**src/rtl/mem_request_master_pkg.sv**
```systemverilog
// definesPkg: shared memory-port types, FSM states and the address incrementer
package definesPkg;
  typedef struct packed {
    logic [7:0] Page_reference;
    logic [7:0] Address_code;
  } Taddress;
  typedef struct packed {
    logic [31:0] Data;
  } Tdata_sb;
  typedef enum logic [1:0] {MODIFIED, EXCLUSIVE, SHARED, INVALID} Tmesi_state;
  typedef enum logic [1:0] {IDLE, WRITE, ISSUE, DRAIN} Tstate;
  typedef struct packed {
    Tdata_sb    rdata;
    Tmesi_state mesi;
  } Trsp;
  localparam int DEFAULT_BURST_LEN = 4;
  function automatic Taddress addr_inc(Taddress a);
    return '{Page_reference: a.Page_reference, Address_code: a.Address_code + 8'd1};
  endfunction
endpackage

```
**src/rtl/mem_request_master_if.sv**
```systemverilog
// mem_request_master_if: request, response and MainMemory port bundle
interface mem_request_master_if;
  import definesPkg::*;
  logic       req_valid, req_ready, req_we;
  Taddress    req_addr;
  Tdata_sb    req_wdata;
  Tmesi_state req_mesi;
  logic       rsp_valid, rsp_ready;
  Tdata_sb    rsp_rdata;
  Tmesi_state rsp_mesi;
  Taddress    mem_addr;
  Tdata_sb    mem_wdata;
  logic       mem_we;
  Tmesi_state mem_mesi_wr;
  Tdata_sb    mem_rdata;
  Tmesi_state mem_mesi_rd;
  modport master (
    input  req_valid, req_we, req_addr, req_wdata, req_mesi, rsp_ready, mem_rdata, mem_mesi_rd,
    output req_ready, rsp_valid, rsp_rdata, rsp_mesi, mem_addr, mem_wdata, mem_we, mem_mesi_wr
  );
  modport slave (
    output req_valid, req_we, req_addr, req_wdata, req_mesi, rsp_ready, mem_rdata, mem_mesi_rd,
    input  req_ready, rsp_valid, rsp_rdata, rsp_mesi, mem_addr, mem_wdata, mem_we, mem_mesi_wr
  );
endinterface

```
**src/rtl/mem_request_master_rsp_fifo.sv**
```systemverilog
// rsp_fifo: response FIFO for read words and their MESI state
module rsp_fifo import definesPkg::*; #(
  parameter int DEPTH = 4
) (
  input  logic                     clk,
  input  logic                     reset,
  input  logic                     i_push,
  input  Trsp                      i_data,
  input  logic                     i_pop,
  output logic                     o_valid,
  output Trsp                      o_data,
  output logic [$clog2(DEPTH):0]   o_count
);
  localparam int AW = $clog2(DEPTH);
  localparam Trsp RST = '{rdata: '0, mesi: INVALID};
  Trsp          r_mem [DEPTH];
  logic [AW-1:0] r_wr, r_rd;
  logic [AW:0]   r_count;
  logic          w_pop;
  assign w_pop   = i_pop && r_count != '0;
  assign o_valid = r_count != '0;
  assign o_data  = r_mem[r_rd];
  assign o_count = r_count;
  always_ff @(posedge clk or negedge reset) begin
    if (!reset) begin
      r_mem   <= '{default: RST};
      r_wr    <= '0;
      r_rd    <= '0;
      r_count <= '0;
    end else begin
      assert (!(i_push && !w_pop && r_count == (AW+1)'(DEPTH)));
      if (i_push) begin
        r_mem[r_wr] <= i_data;
        r_wr        <= r_wr + 1'b1;
      end
      if (w_pop) r_rd <= r_rd + 1'b1;
      r_count <= r_count + (AW+1)'(i_push) - (AW+1)'(w_pop);
    end
  end
endmodule

```
**src/rtl/mem_request_master.sv**
```systemverilog
// mem_request_master: write/burst-read initiator for MainMemory with credited response FIFO
module mem_request_master import definesPkg::*; #(
  parameter int BURST_LEN    = DEFAULT_BURST_LEN,
  parameter int READ_LATENCY = 1,
  parameter int RSP_DEPTH    = 4
) (
  input logic                  clk,
  input logic                  reset,
  mem_request_master_if.master bus
);
  localparam int TW = READ_LATENCY + 1;
  localparam int CW = $clog2(BURST_LEN + 1);
  Tstate                      r_state;
  logic                       r_req_ready, r_we;
  Taddress                    r_addr;
  Tdata_sb                    r_wdata;
  Tmesi_state                 r_mesi_wr;
  logic [CW-1:0]              r_cnt;
  logic [TW-1:0]              r_tag;
  logic [$clog2(RSP_DEPTH):0] w_count;
  logic                       w_credit, w_issue, w_valid;
  Trsp                        w_head, w_push_data;
  // credit covers both queued responses and beats still in the memory pipeline
  assign w_credit    = int'(w_count) + $countones(r_tag) < RSP_DEPTH;
  assign w_issue     = w_credit && ((r_state == IDLE && r_req_ready && bus.req_valid && !bus.req_we) || r_state == ISSUE);
  assign w_push_data = '{rdata: bus.mem_rdata, mesi: bus.mem_mesi_rd};
  always_ff @(posedge clk or negedge reset) begin
    if (!reset) begin
      r_state     <= IDLE;
      r_req_ready <= 1'b0;
      r_we        <= 1'b0;
      r_addr      <= '0;
      r_wdata     <= '0;
      r_mesi_wr   <= INVALID;
      r_cnt       <= '0;
      r_tag       <= '0;
    end else begin
      r_tag <= TW'({r_tag, w_issue});
      case (r_state)
        IDLE:
          if (r_req_ready && bus.req_valid) begin
            r_req_ready <= 1'b0;
            r_addr      <= bus.req_addr;
            if (bus.req_we) begin
              r_state   <= WRITE;
              r_we      <= 1'b1;
              r_wdata   <= bus.req_wdata;
              r_mesi_wr <= bus.req_mesi;
            end else begin
              r_state <= (w_credit && BURST_LEN == 1) ? DRAIN : ISSUE;
              r_cnt   <= w_credit ? CW'(1) : '0;
            end
          end else r_req_ready <= 1'b1;
        WRITE: begin
          r_we        <= 1'b0;
          r_mesi_wr   <= INVALID;
          r_state     <= IDLE;
          r_req_ready <= 1'b1;
        end
        ISSUE:
          if (w_credit) begin
            // beat 0 may have stalled at accept, in which case its address is already loaded
            r_addr <= r_cnt == '0 ? r_addr : addr_inc(r_addr);
            r_cnt  <= r_cnt + 1'b1;
            if (r_cnt == CW'(BURST_LEN - 1)) r_state <= DRAIN;
          end
        default:
          if (r_tag == '0) begin
            r_state     <= IDLE;
            r_req_ready <= 1'b1;
          end
      endcase
    end
  end
  rsp_fifo #(.DEPTH(RSP_DEPTH)) u_fifo (
    .clk     (clk),
    .reset   (reset),
    .i_push  (r_tag[TW-1]),
    .i_data  (w_push_data),
    .i_pop   (bus.rsp_ready),
    .o_valid (w_valid),
    .o_data  (w_head),
    .o_count (w_count)
  );
  assign bus.req_ready   = r_req_ready;
  assign bus.rsp_valid   = w_valid;
  assign bus.rsp_rdata   = w_head.rdata;
  assign bus.rsp_mesi    = w_head.mesi;
  assign bus.mem_addr    = r_addr;
  assign bus.mem_wdata   = r_wdata;
  assign bus.mem_we      = r_we;
  assign bus.mem_mesi_wr = r_mesi_wr;
endmodule
```
**src/flat_wrapper.sv**
```systemverilog
// flat-port wrapper written by rule: the top's interface ports become plain ports
module mem_request_master_flat import definesPkg::*;
#(
  parameter int BURST_LEN    = DEFAULT_BURST_LEN,
  parameter int READ_LATENCY = 1,
  parameter int RSP_DEPTH    = 4
)
  (clk, reset, bus_req_valid, bus_req_we, bus_req_addr, bus_req_wdata, bus_req_mesi, bus_rsp_ready, bus_mem_rdata, bus_mem_mesi_rd, bus_req_ready, bus_rsp_valid, bus_rsp_rdata, bus_rsp_mesi, bus_mem_addr, bus_mem_wdata, bus_mem_we, bus_mem_mesi_wr);
  mem_request_master_if bus_i ();
  input logic clk;
  input logic reset;
  input wire logic [$bits(bus_i.req_valid)-1:0] bus_req_valid;
  input wire logic [$bits(bus_i.req_we)-1:0] bus_req_we;
  input wire logic [$bits(bus_i.req_addr)-1:0] bus_req_addr;
  input wire logic [$bits(bus_i.req_wdata)-1:0] bus_req_wdata;
  input wire logic [$bits(bus_i.req_mesi)-1:0] bus_req_mesi;
  input wire logic [$bits(bus_i.rsp_ready)-1:0] bus_rsp_ready;
  input wire logic [$bits(bus_i.mem_rdata)-1:0] bus_mem_rdata;
  input wire logic [$bits(bus_i.mem_mesi_rd)-1:0] bus_mem_mesi_rd;
  output wire logic [$bits(bus_i.req_ready)-1:0] bus_req_ready;
  output wire logic [$bits(bus_i.rsp_valid)-1:0] bus_rsp_valid;
  output wire logic [$bits(bus_i.rsp_rdata)-1:0] bus_rsp_rdata;
  output wire logic [$bits(bus_i.rsp_mesi)-1:0] bus_rsp_mesi;
  output wire logic [$bits(bus_i.mem_addr)-1:0] bus_mem_addr;
  output wire logic [$bits(bus_i.mem_wdata)-1:0] bus_mem_wdata;
  output wire logic [$bits(bus_i.mem_we)-1:0] bus_mem_we;
  output wire logic [$bits(bus_i.mem_mesi_wr)-1:0] bus_mem_mesi_wr;
  assign bus_i.req_valid = bus_req_valid;
  assign bus_i.req_we = bus_req_we;
  assign bus_i.req_addr = bus_req_addr;
  assign bus_i.req_wdata = bus_req_wdata;
  assign bus_i.req_mesi = bus_req_mesi;
  assign bus_i.rsp_ready = bus_rsp_ready;
  assign bus_i.mem_rdata = bus_mem_rdata;
  assign bus_i.mem_mesi_rd = bus_mem_mesi_rd;
  assign bus_req_ready = bus_i.req_ready;
  assign bus_rsp_valid = bus_i.rsp_valid;
  assign bus_rsp_rdata = bus_i.rsp_rdata;
  assign bus_rsp_mesi = bus_i.rsp_mesi;
  assign bus_mem_addr = bus_i.mem_addr;
  assign bus_mem_wdata = bus_i.mem_wdata;
  assign bus_mem_we = bus_i.mem_we;
  assign bus_mem_mesi_wr = bus_i.mem_mesi_wr;
  mem_request_master #(.BURST_LEN(BURST_LEN), .READ_LATENCY(READ_LATENCY), .RSP_DEPTH(RSP_DEPTH)) u_core (.clk(clk), .reset(reset), .bus(bus_i));
endmodule
```
**config.mk**
```make
export PLATFORM = ihp-sg13g2
export DESIGN_NAME = mem_request_master_flat
export DESIGN_NICKNAME = d
export VERILOG_FILES = /design/src/rtl/mem_request_master_pkg.sv /design/src/rtl/mem_request_master_if.sv /design/src/rtl/mem_request_master_rsp_fifo.sv /design/src/rtl/mem_request_master.sv /design/src/flat_wrapper.sv
export SDC_FILE = /design/constraint.sdc
export NUM_CORES = 1
export LEC_CHECK = 0
export ABC_AREA = 1
export ABC_CLOCK_PERIOD_IN_PS = 1500
export BUFFER_PORTS_ARGS = -buffer_cell sg13g2_buf_2
export CORE_UTILIZATION = 45
export DETAILED_ROUTE_END_ITERATION = 7
export PLACE_DENSITY = 0.69
export SETUP_SLACK_MARGIN = 0.05
export SLEW_MARGIN = 0
export SYNTH_ARGS = -nofsm -noshare
export SYNTH_HDL_FRONTEND = slang
export SYNTH_SLANG_ARGS = --single-unit
```
**constraint.sdc**
```tcl
create_clock -name clk -period 1.5 [get_ports clk]
set_input_delay 0 -clock clk [delete_from_list [all_inputs] [get_ports clk]]
set_output_delay 0 -clock clk [all_outputs]
set_load 0.005 [all_outputs]
```
**ihp-sg13g2_excerpts/config.mk**
```make
# Excerpt of ihp-sg13g2/config.mk
# A value set with ?= is a default, which the design's own settings replace.
export DONT_USE_CELLS += \
sg13g2_lgcp_1 \
sg13g2_sighold \
sg13g2_slgcp_1 \
sg13g2_dfrbp_2
export IO_PLACER_V ?= Metal2
export IO_PLACER_H ?= Metal3
export MIN_ROUTING_LAYER    ?= Metal2
export MAX_ROUTING_LAYER    ?= Metal5
```
**ihp-sg13g2_excerpts/tech.lef**
```lef
# Excerpt of ihp-sg13g2/lef/sg13g2_tech.lef
LAYER Metal1
  TYPE ROUTING ;
  DIRECTION HORIZONTAL ;
  PITCH 0.42 ;
  WIDTH 0.16 ;
END Metal1
LAYER Metal2
  TYPE ROUTING ;
  DIRECTION VERTICAL ;
  PITCH 0.48 ;
  WIDTH 0.20 ;
END Metal2
LAYER Metal3
  TYPE ROUTING ;
  DIRECTION HORIZONTAL ;
  PITCH 0.42 ;
  WIDTH 0.20 ;
END Metal3
LAYER Metal4
  TYPE ROUTING ;
  DIRECTION VERTICAL ;
  PITCH 0.48 ;
  WIDTH 0.20 ;
END Metal4
LAYER Metal5
  TYPE ROUTING ;
  DIRECTION HORIZONTAL ;
  PITCH 0.42 ;
  WIDTH 0.20 ;
END Metal5
# Excerpt of ihp-sg13g2/lef/sg13g2_stdcell.lef
SITE CoreSite
  CLASS CORE ;
  SIZE 0.48 BY 3.78 ;
END CoreSite
```
**ihp-sg13g2_excerpts/setRC.tcl**
```tcl
# Excerpt of ihp-sg13g2/setRC.tcl
# kohm/um and pF/um, for estimates until the routed wires are extracted.
set_layer_rc -layer Metal2 -resistance 2.53519E-03 -capacitance 1.69121E-04
set_layer_rc -layer Metal3 -resistance 1.54329E-03 -capacitance 1.82832E-04
set_layer_rc -layer Metal4 -resistance 6.31424E-04 -capacitance 1.66454E-04
set_layer_rc -layer Metal5 -resistance 6.84051E-04 -capacitance 8.57431E-05
set_wire_rc -signal -resistance 2.07259E-03 -capacitance 1.73072E-04
set_wire_rc -clock -resistance 2.48603E-03 -capacitance 1.44812E-04
```
**ihp-sg13g2_excerpts/cells.lib**
```liberty
/* An excerpt, not the whole library; the values are those that the flow read. Cells: for some kinds
   of gate, the type with the most instances after synthesis of run 1. Some cells of the worst setup
   path after layout of run 1 are included. Some of that path's arcs have their delay table, in
   full. Other cells, attributes and tables are omitted. */
/* ihp-sg13g2/lib/sg13g2_stdcell_typ_1p20V_25C.lib */
library (sg13g2_stdcell_typ_1p20V_25C) {
  delay_model : table_lookup;
  capacitive_load_unit (1,pf);
  leakage_power_unit : "1pW";
  time_unit : "1ns";
  voltage_unit : "1V";
  nom_temperature : 25;
  nom_voltage : 1.2;
  operating_conditions (sg13g2_stdcell_typ_1p20V_25C) {
    process : 1;
    temperature : 25;
    voltage : 1.2;
  }
  lu_table_template (TIMING_DELAY_7x7ds1) {
    variable_1 : input_net_transition;
    variable_2 : total_output_net_capacitance;
  }
  cell (sg13g2_a21oi_1) {
    area : 9.072;
    cell_leakage_power : 114.477;
    pin (Y) {
      direction : "output";
      function : "!((A1*A2)+B1)";
      timing () {
        related_pin : "A1";
        timing_sense : negative_unate;
        timing_type : combinational;
        cell_fall (TIMING_DELAY_7x7ds1) {
          index_1 ("0.0186, 0.0966, 0.174, 0.3294, 0.6408, 1.263, 2.5074");
          index_2 ("0.001, 0.0234, 0.039, 0.0648, 0.108, 0.18, 0.3");
          values ( \
            "0.0394872, 0.134277, 0.198303, 0.303911, 0.480465, 0.77393, 1.26324", \
            "0.0686326, 0.176287, 0.240891, 0.346468, 0.522885, 0.816986, 1.30587", \
            "0.0868663, 0.213236, 0.281434, 0.38842, 0.564757, 0.85844, 1.34795", \
            "0.112125, 0.271752, 0.351187, 0.467424, 0.647851, 0.941855, 1.43065", \
            "0.147382, 0.359059, 0.459309, 0.598676, 0.801644, 1.10879, 1.59943", \
            "0.194549, 0.483526, 0.615471, 0.796653, 1.04631, 1.40214, 1.92879", \
            "0.256659, 0.649864, 0.832757, 1.07519, 1.40579, 1.85542, 2.48437" \
          );
        }
      }
    }
    pin (A1) {
      direction : "input";
      capacitance : 0.00301392;
      rise_capacitance : 0.00298592;
      fall_capacitance : 0.00304192;
    }
    pin (A2) {
      direction : "input";
      capacitance : 0.00304949;
      rise_capacitance : 0.00309582;
      fall_capacitance : 0.00300316;
    }
    pin (B1) {
      direction : "input";
      capacitance : 0.00287829;
      rise_capacitance : 0.0029488;
      fall_capacitance : 0.00280779;
    }
  }
  cell (sg13g2_buf_2) {
    area : 9.072;
    pin (X) {
      direction : "output";
      function : "A";
      timing () {
        related_pin : "A";
        timing_sense : positive_unate;
        timing_type : combinational;
        cell_rise (TIMING_DELAY_7x7ds1) {
          index_1 ("0.0186, 0.0966, 0.174, 0.3294, 0.6408, 1.263, 2.5074");
          index_2 ("0.001, 0.0468, 0.078, 0.1296, 0.216, 0.36, 0.6");
          values ( \
            "0.0560683, 0.126202, 0.169967, 0.241918, 0.362315, 0.562233, 0.895548", \
            "0.0935084, 0.164723, 0.20844, 0.280341, 0.400506, 0.601202, 0.934418", \
            "0.117733, 0.190429, 0.234213, 0.306203, 0.42641, 0.626761, 0.960431", \
            "0.152792, 0.229717, 0.272788, 0.344359, 0.46425, 0.664215, 0.997503", \
            "0.200937, 0.287749, 0.330368, 0.401223, 0.520785, 0.719891, 1.05289", \
            "0.26609, 0.368462, 0.411913, 0.48229, 0.601108, 0.800279, 1.13212", \
            "0.354724, 0.48041, 0.528316, 0.600564, 0.719995, 0.917843, 1.24889" \
          );
        }
      }
    }
    pin (A) {
      direction : "input";
      capacitance : 0.00261926;
      rise_capacitance : 0.002663;
      fall_capacitance : 0.00257552;
    }
  }
  cell (sg13g2_dfrbpq_1) {
    area : 48.9888;
    cell_leakage_power : 510.516;
    pin (Q) {
      direction : "output";
      function : "IQ";
      timing () {
        related_pin : "CLK";
        timing_sense : non_unate;
        timing_type : rising_edge;
        cell_rise (TIMING_DELAY_7x7ds1) {
          index_1 ("0.0186, 0.0966, 0.174, 0.3294, 0.6408, 1.263, 2.5074");
          index_2 ("0.001, 0.0234, 0.039, 0.0648, 0.108, 0.18, 0.3");
          values ( \
            "0.156312, 0.221556, 0.264872, 0.336742, 0.456284, 0.655461, 0.98727", \
            "0.193883, 0.259702, 0.303134, 0.374646, 0.494267, 0.693571, 1.02603", \
            "0.219552, 0.28525, 0.328671, 0.400172, 0.519756, 0.718981, 1.05283", \
            "0.258003, 0.323679, 0.367198, 0.438686, 0.558207, 0.75734, 1.0894", \
            "0.313349, 0.378983, 0.422406, 0.494019, 0.613563, 0.812697, 1.14462", \
            "0.389671, 0.455303, 0.498808, 0.570266, 0.689911, 0.889149, 1.22102", \
            "0.492522, 0.55849, 0.601935, 0.673454, 0.793027, 0.992345, 1.32417" \
          );
        }
      }
    }
    pin (CLK) {
      direction : "input";
      capacitance : 0.00276968;
      rise_capacitance : 0.00296935;
      fall_capacitance : 0.00253673;
    }
    pin (D) {
      direction : "input";
      capacitance : 0.00141962;
      rise_capacitance : 0.00140953;
      fall_capacitance : 0.00142972;
    }
    pin (RESET_B) {
      direction : "input";
      capacitance : 0.00508666;
      rise_capacitance : 0.00509659;
      fall_capacitance : 0.00507838;
    }
    ff (IQ,IQN) {
      clear : "RESET_B'";
      clocked_on : "CLK";
      next_state : "D";
    }
  }
  cell (sg13g2_nand2_1) {
    area : 7.2576;
    cell_leakage_power : 81.2456;
    pin (Y) {
      direction : "output";
      function : "!(A*B)";
    }
    pin (A) {
      direction : "input";
      capacitance : 0.00288593;
      rise_capacitance : 0.00292764;
      fall_capacitance : 0.00284422;
    }
    pin (B) {
      direction : "input";
      capacitance : 0.00297812;
      rise_capacitance : 0.00309603;
      fall_capacitance : 0.0028602;
    }
  }
  cell (sg13g2_o21ai_1) {
    area : 9.072;
    cell_leakage_power : 126.64;
    pin (Y) {
      direction : "output";
      function : "!((A1+A2)*B1)";
    }
    pin (A1) {
      direction : "input";
      capacitance : 0.00337155;
      rise_capacitance : 0.00346418;
      fall_capacitance : 0.00327892;
    }
    pin (A2) {
      direction : "input";
      capacitance : 0.0033406;
      rise_capacitance : 0.00352754;
      fall_capacitance : 0.00315366;
    }
    pin (B1) {
      direction : "input";
      capacitance : 0.00320963;
      rise_capacitance : 0.00329962;
      fall_capacitance : 0.00311964;
    }
  }
}
```
The excerpt's cells in the synthesized netlist of run 1 --
Cells by type:
- nand2_1 | number 245, total area 1778.1 um2
- dfrbpq_1 | number 202, total area 9895.7 um2
- o21ai_1 | number 155, total area 1406.2 um2
- a21oi_1 | number 79, total area 716.7 um2
- buf_2 | number 21, total area 190.5 um2
- types not in the excerpt (23) | number 237, total area 2497.2 um2
- total | number 939, total area 16484.4 um2

Worst setup path after layout of run 1, arc by arc --
Loads are pin plus wire capacitance. Wire resistance can move a delay away from a plain table lookup.
Launch: kind register -> output, clock arrival at the launching flip-flop 0.2960 ns
Arcs:
- dfrbpq_1 | timing arc CLK->Q, transitions rise->rise, wire delay to the input 0.0000 ns, input slew 0.0257 ns, fanout 7, load capacitance 0.0325 pF, cell delay 0.2501 ns, output arrival 0.5461 ns
- buf_2 | timing arc A->X, transitions rise->rise, wire delay to the input 0.0002 ns, input slew 0.1371 ns, fanout 7, load capacitance 0.0484 pF, cell delay 0.1797 ns, output arrival 0.7260 ns
- buf_2 | timing arc A->X, transitions rise->rise, wire delay to the input 0.0018 ns, input slew 0.1059 ns, fanout 6, load capacitance 0.0336 pF, cell delay 0.1470 ns, output arrival 0.8748 ns
- buf_2 | timing arc A->X, transitions rise->rise, wire delay to the input 0.0003 ns, input slew 0.0788 ns, fanout 8, load capacitance 0.0338 pF, cell delay 0.1356 ns, output arrival 1.0107 ns
- a21oi_1 | timing arc A1->Y, transitions rise->fall, wire delay to the input 0.0004 ns, input slew 0.0788 ns, fanout 1, load capacitance 0.0054 pF, cell delay 0.0826 ns, output arrival 1.0937 ns
- a22oi_1 | timing arc A1->Y, transitions fall->rise, wire delay to the input 0.0000 ns, input slew 0.0594 ns, fanout 1, load capacitance 0.0085 pF, cell delay 0.1138 ns, output arrival 1.2075 ns
- buf_2 | timing arc A->X, transitions rise->rise, wire delay to the input 0.0002 ns, input slew 0.1091 ns, fanout 1, load capacitance 0.0085 pF, cell delay 0.1091 ns, output arrival 1.3167 ns
At the end point: arrival time 1.3168 ns, data required time 1.5000 ns, path slack 0.1832 ns

==> impl_metrics.ini, run 1 <==
[setup_path]
cpMaxStageDelayCell = dfrbpq_1
r2r-end = u_core.bus.mem_wdata[9]
crit_arrival_ps = 1320
critical_path.cell_chain = buf_2, buf_2, buf_2, a21oi_1, a22oi_1, buf_2
end_kind = output pin
reg2reg_depth = 5
critPathLaunchType = flip-flop
cp_slowest_stage_delay_ps = 250
crit_top_cell = buf_2
critPathRequiredTime_ps = 1500
r2r_slack_ps = 200
critical_path_class = flip-flop to output pin
crit_fanout = 8
reg2reg_from = u_core.r_state[1]

[synth]
synth_top_cells_by_count = nand2_1 (245), dfrbpq_1 (202), o21ai_1 (155)
netlist_instances = 939
yosysMostFrequentCell = nand2_1
synthFlopType = dfrbpq_1
mappedNetlistNets = 1028
yosys-top-cells-area = dfrbpq_1 (60%), nand2_1 (11%), o21ai_1 (8.5%)
synth-seq-cells = 202
yosys_warnings = 1
synth.distinct_cells = 28
syn_area_per_cell_um2 = 17.6
synth-compound-area-share_pct = 15.1
synth.mux.area_fraction_pct = 4.62
synth_largest_area_cell = dfrbpq_1
yosys.area_share.simple_pct = 13.5
synth_xor_area_share_pct = 0.792
synth_comb_area_leader = compound AO/OA/AOI/OAI gates
synth-seq-area-share_pct = 60.0
yosysTopAreaCellShare_pct = 60.0
syn_area_mm2 = 0.0165

[global_route]
grt_pass1_wl_um = 52300
grt_max_degree = 9
overflow = 0
grt_pass1_vias = 7933
grt_antenna_before_repair = 0
grtUsageTotal_pct = 8.51

[sta]
hold_viol_final = 0
fin_skew_ps = 5.59
drv_slew = 0
relSlewSlack_pct = 83.0
period_share_pct = 87.8
tightest_slew_ps = 425
fanout_violations = 0
setup-tns-final_ps = 0
setup_viol = 0
max_freq_mhz = 759
hold_slack_ps = 46.9
rsz0062_at_grt = no
fin_ws_ps = 183
layout_min_cycle_time_ps = 1320

[clocking]
cts_tree = done
cts_made_buffers = 31
clk_pin_slew_ps = 30
clockBufferDepth = 3
h-tree-depth = 2
clk_latency_ps = 300
postCtsSetupRepairBufs = 0
cts_root_buffer = buf_8
clock_sinks = 202

[finish]
drive_gt1_share_pct = 19.2
fillerInstances = 1821
n_antenna_cell = 0
final_core_util_pct = 59.0
nNetsFinal = 1387
area_delta_synth_final_pct = 29.3

[floorplan]
initial_core_util_pct = 45.7
core_mm2 = 0.0361
io_pins = 176
num_rows = 50
nWellTaps = 0
die_x_um = 226
die_area_mm2 = 0.0513
die_y_um = 226

[power]
power.density_mw_per_mm2 = 1060
p_leak_nw = 1100
ir_worst_vdd_uv = 33400

[drt]
vias = 7553
routed_via_density = 5.81
remaining_drc_errors = 0
dr.first_iter.drc_count = 307
wl_per_cell_um = 25.8
ant_nets = 0
first_pass_iters = 5
wirelength_um = 33500

[flow_run]
drv_cap = 0

[hold_path]
hold_path.class = input pin to asynchronous set/reset pin

[run_status]
outcome = complete, no violations

[placement]
portBuffers = 175
place_ws_ps = 240
gp_congestion = 0.565
dp_hpwl_um = 24300
-- state kept, by name (all words and copies together) (netlist names) --
| signal | flops |
|---|---|
| u_core.bus.mem_addr | 16 |
| u_core.bus.mem_mesi_wr | 2 |
| u_core.bus.mem_wdata | 32 |
| u_core.bus.mem_we | 1 |
| u_core.bus.req_ready | 1 |
| u_core.r_cnt | 3 |
| u_core.r_state | 2 |
| u_core.r_tag | 2 |
| u_core.u_fifo.o_count | 3 |
| u_core.u_fifo.r_mem | 136 |
| u_core.u_fifo.r_rd | 2 |
| u_core.u_fifo.r_wr | 2 |
-- what timing repair did --
action	4_1_cts	5_1_grt
endpoints found under the hold margin	190	0
setup endpoints to repair	0	9
hold buffers	88	0
gates resized for setup	0	6
-- layout make-up --
type	instances	area, um2	area share [%]
clock buffers	34	1430	6.73
flip-flops and latches	202	9900	46.4
repair buffers	389	4020	18.9
inverters	63	354	1.66
multi-input cells	611	5610	26.3
-- how the worst max path moves through the flow --
| stage | from | to | slack, ps | cells after the start |
|---|---|---|---|---|
| after floorplan | u_core.r_tag[1] | u_core.bus.mem_addr[3] | 570 | 10 |
| after global placement | u_core.r_tag[1] | u_core.u_fifo.r_mem[6] | 250 | 4 |
| after detailed placement | u_core.r_tag[1] | u_core.u_fifo.r_mem[4] | 240 | 4 |
| after CTS | u_core.u_fifo.r_rd[1] | bus_rsp_rdata[3] | 50 | 6 |
| after global routing | u_core.u_fifo.r_rd[0] | bus_rsp_rdata[2] | 60 | 6 |
| final | u_core.u_fifo.r_rd[0] | bus_rsp_rdata[3] | 180 | 6 |
-- critical path: cells and delay by family, from the launching register on --
kind | cells | cell delay (ps)
buffers and inverters | 4 | 580
AO/OA/AOI/OAI | 2 | 190
flip-flops | 1 | 250
-- report_power, final --
group          internal, mW  total (mW)  switching [mW]
Combinational          2.81        6.13            3.32
Sequential             11.0        12.0           0.985
Clock                  3.03        4.56            1.52
-- routing by layer --
layer | wire, um | global-route usage (%) | vias up | share of wire [%]
Metal5 | 0 | 0 | - | 0
Metal3 | 15500 | 14.0 | 105 | 46
Metal2 | 17400 | 20.6 | 3429 | 52
Metal1 | - | - | 4017 | -
Metal4 | 542 | 0.0598 | 2 | 1.6
-- cells by family (layout without fill, tap and decap cells) --
kind of cell | count (synthesis) | after routing
AO/OA/AOI/OAI | 268 | 268
XOR/XNOR | 9 | 9
buffers and inverters | 126 | 486
flip-flops | 202 | 202
multiplexers | 42 | 42
AND/OR/NAND/NOR | 292 | 292
-- cells in the final DEF (no fill, tap or decap) --
| master | count |
|---|---|
| a22oi_1 | 33 |
| buf_16 | 29 |
| nor2b_1 | 2 |
| nor2b_2 | 1 |
| mux2_1 | 42 |
| xor2_1 | 3 |
| inv_2 | 3 |
| inv_1 | 59 |
| nor2_2 | 4 |
| nand2_2 | 6 |
| a21oi_1 | 79 |
| inv_4 | 1 |
| buf_8 | 7 |
| buf_4 | 2 |
| a221oi_1 | 1 |
| nand2_1 | 245 |
| nor3_2 | 1 |
| nor3_1 | 4 |
| buf_1 | 102 |
| nand3b_1 | 1 |
| dfrbpq_1 | 202 |
| buf_2 | 195 |
| nand3_1 | 11 |
| dlygate4sd3_1 | 88 |
| nand4_1 | 1 |
| nand2b_1 | 4 |
| xnor2_1 | 6 |
| o21ai_1 | 155 |
| nor2_1 | 11 |
| and2_1 | 1 |
-- through the flow --
step / total power [mW] / std cells / area [um2]
floorplan: 15.4 / 939 / 16500
global placement: 17.8 / 1177 / 18400
detailed placement: 18.0 / 1177 / 18400
CTS: 22.7 / 1299 / 21300
global route: 23.9 / 1299 / 21300
finish: 22.6 / 1299 / 21300
No activity file was read; power rests on OpenSTA's default activity.
==> run 2, diff against run 1 <==
--- a/config.mk
+++ b/config.mk
@@ -10,5 +10,5 @@
 export BUFFER_PORTS_ARGS = -buffer_cell sg13g2_buf_2
-export CORE_UTILIZATION = 45
+export CORE_UTILIZATION = 31
 export DETAILED_ROUTE_END_ITERATION = 7
-export PLACE_DENSITY = 0.69
+export PLACE_DENSITY = 0.51
 export SETUP_SLACK_MARGIN = 0.05
--- a/constraint.sdc
+++ b/constraint.sdc
@@ -3,2 +3,2 @@
 set_output_delay 0 -clock clk [all_outputs]
-set_load 0.005 [all_outputs]
+set_load 0.1 [all_outputs]
==> run 2 against run 1 <==
  * Die area grew 38%
  * Setup slack worse by 11 ps
  * Combinational power increased by 140%
  * Clock skew rose by 3.3 ps
  * Register-to-register slack hardly changed
  * Maximum frequency decreased by 0.80%
  * Critical endpoint is now bus_rsp_rdata[10]
  * Critical path type unchanged
  * Largest cell class unchanged
==> impl_metrics.ini, run 2 (synthesis gave the netlist of run 1 again) <==
[run_status]
outcome = complete, no violations

[global_route]
grtUsageTotal_pct = 6.56
grt_max_degree = 9
grt_pass1_vias = 8214
grt_antenna_before_repair = 0
grt_pass1_wl_um = 54800
overflow = 0

[finish]
layout_common_cells = nand2_1 (245), dfrbpq_1 (200), buf_2 (159)
multi_input_area_mm2 = 0.00561
drive_gt1_share_pct = 19.6
largest_reg_flops = 136
area_delta_synth_final_pct = 37.7
stdcell_count = 1309
max_flop_register = u_core.u_fifo.r_mem
nNetsFinal = 1397
fillerInstances = 3081
final_common_cell = nand2_1
n_antenna_cell = 0
final_area_mm2 = 0.0227
seq_area_mm2 = 0.00990

[clocking]
clk_pin_slew_ps = 30
h-tree-depth = 2
clockBufferDepth = 3
clk_latency_ps = 300
cts_root_buffer = buf_8
postCtsSetupRepairBufs = 0
cts_made_buffers = 31
clock_sinks = 202
cts_tree = done

[floorplan]
die_y_um = 266
core_mm2 = 0.0521
nWellTaps = 0
initial_core_util_pct = 31.6
io_pins = 176
die_x_um = 266
die_area_mm2 = 0.0705
num_rows = 60

[power]
p_total_mw = 31.1
p_sw_mw = 11.5
pwr-share-clk_pct = 14.8
p_sw_share_pct = 36.9
p_leak_nw = 2040
seqPwrFrac_pct = 38.3
p_comb_share_pct = 46.9
internal_power_mw = 19.6
power.density_mw_per_mm2 = 1370
ir_worst_vdd_uv = 51600

[flow_run]
drv_cap = 0

[placement]
place_inst = 1187
gp_congestion = 0.567
portBuffers = 175
dp_hpwl_um = 26200
place_ws_ps = 225
placed_area_mm2 = 0.0198

[drt]
wl_per_cell_um = 26.9
remaining_drc_errors = 0
first_pass_iters = 4
dr.first_iter.drc_count = 257
ant_nets = 0
routed_via_density = 5.71
wirelength_um = 35200
vias = 7470

[sta]
hold_viol_final = 0
relSlewSlack_pct = 83.9
tightest_slew_ps = 404
layout_min_cycle_time_ps = 1330
fin_skew_ps = 8.88
setup-tns-final_ps = 0
max_freq_mhz = 753
fin_ws_ps = 173
rsz0062_at_grt = no
drv_slew = 0
period_share_pct = 88.5
setup_viol = 0
fanout_violations = 0

[setup_path]
r2r_slack_ps = 200
critPathLaunchType = flip-flop
r2r-end = u_core.bus.mem_wdata[12]
crit_fanout = 8
crit_arrival_ps = 1330
reg2reg_depth = 5
critical_path_class = flip-flop to output pin
reg2reg_from = u_core.r_state[1]
critPathRequiredTime_ps = 1500
end_kind = output pin

[hold_path]
min_to = u_core.bus.mem_mesi_wr[1]
min_path_cells = 3
hold_path.class = input pin to flip-flop
min_from = bus_req_mesi[1]
-- run 2: changes by cell type in the layout (fill, tap and decap cells not counted) --
cell | before | now
buf_1 | 102 | 107
buf_16 | 29 | 63
buf_2 | 195 | 159
buf_4 | 2 | 7
buf_8 | 7 | 9
dfrbpq_1 | 202 | 200
dfrbpq_2 | 0 | 2
inv_1 | 59 | 58
inv_2 | 3 | 2
inv_4 | 1 | 3
-- run 2: metrics by stage --
step | hold slack [ps] | util [%]
after detailed placement | 147 | 38.0
after CTS | 180 | 43.5
after floorplan | 81.3 | -
final | 207 | 43.5
after global placement | 143 | 37.9
after global routing | 184 | 43.5
-- run 2: layer usage --
layer,track usage (%),wire length (um)
Metal3,11.9,17500
Metal2,14.6,17500
Metal4,0,231
Metal5,0,0
-- run 2: how the worst max path moves through the flow --
| stage | startpoint | to | slack [ps] |
|---|---|---|---|
| floorplan | u_core.u_fifo.o_count[1] | u_core.u_fifo.o_count[2] | 120 |
| global placement | u_core.r_tag[1] | u_core.u_fifo.r_mem[95] | 220 |
| detailed placement | u_core.r_tag[1] | u_core.u_fifo.r_mem[92] | 230 |
| CTS | u_core.u_fifo.r_rd[1] | bus_rsp_rdata[0] | 70 |
| global route | u_core.u_fifo.r_rd[0] | bus_rsp_rdata[10] | 60 |
| finish | u_core.u_fifo.r_rd[0] | bus_rsp_rdata[10] | 170 |
-- run 2: worst max-delay path, cell delays in order, from the launching register on --
cell and delay, ps:
dfrbpq_2 220, buf_4 140, buf_2 100, buf_2 120, a21oi_1 80, a22oi_1 210, buf_16 150
-- run 2: cell type report --
type	instances	share of cell area, %
clock buffer	34	6.31
inverter	63	1.60
multi-input combinational	611	24.7
sequential	202	43.6
timing repair buffer	399	23.8
-- run 2: power by group through the flow --
| stage | clock network, mW | logic (mW) | registers, mW |
|---|---|---|---|
| detailed placement | 0 | 14.5 | 12.0 |
| global route | 4.88 | 15.5 | 12.1 |
| global placement | 0 | 14.4 | 12.0 |
| CTS | 4.67 | 14.7 | 11.9 |
| finish | 4.60 | 14.6 | 11.9 |
| floorplan | 0 | 6.70 | 13.8 |
-- run 2: timing repair --
action	CTS	global route
endpoints found under the hold margin	195	0
pin swaps	3	4
cloned	0	0
endpoints found under the setup margin	26	30
hold buffers	88	0
resized for setup	8	7
==> run 3, diff against run 2 <==
RECOVER_POWER = 50   (was unset)
==> run 3 against run 2 <==
  * First-iteration DRC count fell by 15%
  * Clock power barely moved
  * Non-clock buffer count did not move
  * Total power fell by 0.56%
  * Combinational power barely moved
  * Final area fell by 0.73%
  * Critical path type unchanged
  * Largest cell class unchanged
  * Largest power group unchanged
==> impl_metrics.ini, run 3 (synthesis gave the netlist of run 1 again) <==
[clocking]
cts_made_buffers = 31
clk_pin_slew_ps = 30
cts_tree = done
clock_sinks = 202
postCtsSetupRepairBufs = 0
cts_root_buffer = buf_8
clk_latency_ps = 300
h-tree-depth = 2
clockBufferDepth = 3

[sta]
fin_skew_ps = 10.2
tightest_slew_ps = 455
setup-tns-final_ps = 0
period_share_pct = 88.5
drv_slew = 0
fanout_violations = 0
hold_slack_ps = 204
setup_viol = 0
rsz0062_at_grt = no
max_freq_mhz = 753
relSlewSlack_pct = 81.9
layout_min_cycle_time_ps = 1330
fin_ws_ps = 173
hold_viol_final = 0

[flow_run]
drv_cap = 0

[finish]
nNetsFinal = 1397
fillerInstances = 3111
area_delta_synth_final_pct = 36.7
largest_reg_flops = 136
max_flop_register = u_core.u_fifo.r_mem
drive_gt1_share_pct = 14.5
stdcell_count = 1309
final_common_cell = nand2_1
layout_common_cells = nand2_1 (249), dfrbpq_1 (200), buf_1 (169)
n_antenna_cell = 0

[setup_path]
crit_arrival_ps = 1330
critical_path_class = flip-flop to output pin
end_kind = output pin
crit_fanout = 8
critPathRequiredTime_ps = 1500
critPathLaunchType = flip-flop

[hold_path]
hold_path.class = input pin to flip-flop

[placement]
place_inst = 1187
portBuffers = 175
gp_congestion = 0.567
place_ws_ps = 225
dp_hpwl_um = 26200

[power]
power.density_mw_per_mm2 = 1370
seqPwrFrac_pct = 38.6
p_sw_mw = 11.5
p_leak_nw = 2040
p_sw_share_pct = 37.1
p_comb_share_pct = 46.6
p_total_mw = 30.9
pwr-share-clk_pct = 14.9
ir_worst_vdd_uv = 51600
internal_power_mw = 19.5

[run_status]
outcome = complete, no violations

[drt]
remaining_drc_errors = 0
first_pass_iters = 4
dr.first_iter.drc_count = 219
routed_via_density = 5.72
vias = 7491
wirelength_um = 35200
ant_nets = 0
wl_per_cell_um = 26.9
wl_metal2_um = 17400
wl_metal4_um = 257
top_layer_used = Metal4
metal3_length_um = 17600

[floorplan]
io_pins = 176
die_area_mm2 = 0.0705
nWellTaps = 0
num_rows = 60
die_y_um = 266
die_x_um = 266
initial_core_util_pct = 31.6
core_mm2 = 0.0521

[global_route]
overflow = 0
grt_antenna_before_repair = 0
grt_max_degree = 9
grt_pass1_vias = 8214
grt_pass1_wl_um = 54800
grtUsageTotal_pct = 6.56
run 3: cell count changes in the layout (fill, tap and decap cells not counted), moves of 2 or more:
cell	change
buf_2	-59
buf_8	-2
nand2_1	+4
nand2_2	-4
buf_1	+62
run 3: cell type report:
cell class              instances  area [um2]  area share [%]
clock buffers                  34        1430            6.36
inverters                      63         363            1.61
multi-input cells             611        5590            24.8
flip-flops and latches        202        9900            43.9
repair buffers                399        5250            23.3
run 3: final timing paths:
| check | startpoint | endpoint | slack [ps] | cells past startpoint |
|---|---|---|---|---|
| max in group asynchronous | reset | u_core.u_fifo.r_mem[38] | 310 | 6 |
| min reg2reg | u_core.r_tag[0] | u_core.r_tag[1] | 240 | 0 |
| max reg2reg | u_core.r_state[1] | u_core.bus.mem_wdata[12] | 200 | 5 |
| min in group asynchronous | reset | u_core.bus.mem_wdata[20] | 350 | 2 |
| min | bus_req_mesi[1] | u_core.bus.mem_mesi_wr[1] | 200 | 3 |
| max | u_core.u_fifo.r_rd[0] | bus_rsp_rdata[10] | 170 | 6 |
run 3: critical path: stages, from the launching register on:
cell	delay, ps
dfrbpq_2	220
buf_4	140
buf_2	100
buf_2	120
a21oi_1	80
a22oi_1	210
buf_16	150
run 3: layer usage:
metal   up-vias  GRT usage, %
Metal5        -             0
Metal4        0             0
Metal3       42          11.9
Metal2     3423          14.6
Metal1     4026             -
run 3: repair_timing:
action,CTS,global route
hold endpoints to repair,195,0
gates resized for setup,8,7
setup endpoints to repair,26,30
hold buffers,88,0
pin swaps,3,4
cloned,0,0
run 3: power by group through the flow:
stage          clock, mW  sequential (mW)  combinational (mW)
6_report            4.60             11.9                14.4
4_1_cts             4.67             11.9                14.7
5_1_grt             4.88             12.1                15.3
2_1_floorplan          0             13.8                6.70
3_5_place_dp           0             12.0                14.5
3_3_place_gp           0             12.0                14.4
run 3: stage by stage:
step,utilization [%],cell area (um2)
final,43.2,22500
after global routing,43.2,22500
after CTS,43.5,22700
after detailed placement,38.0,19800
after global placement,37.9,19800
after floorplan,-,16500
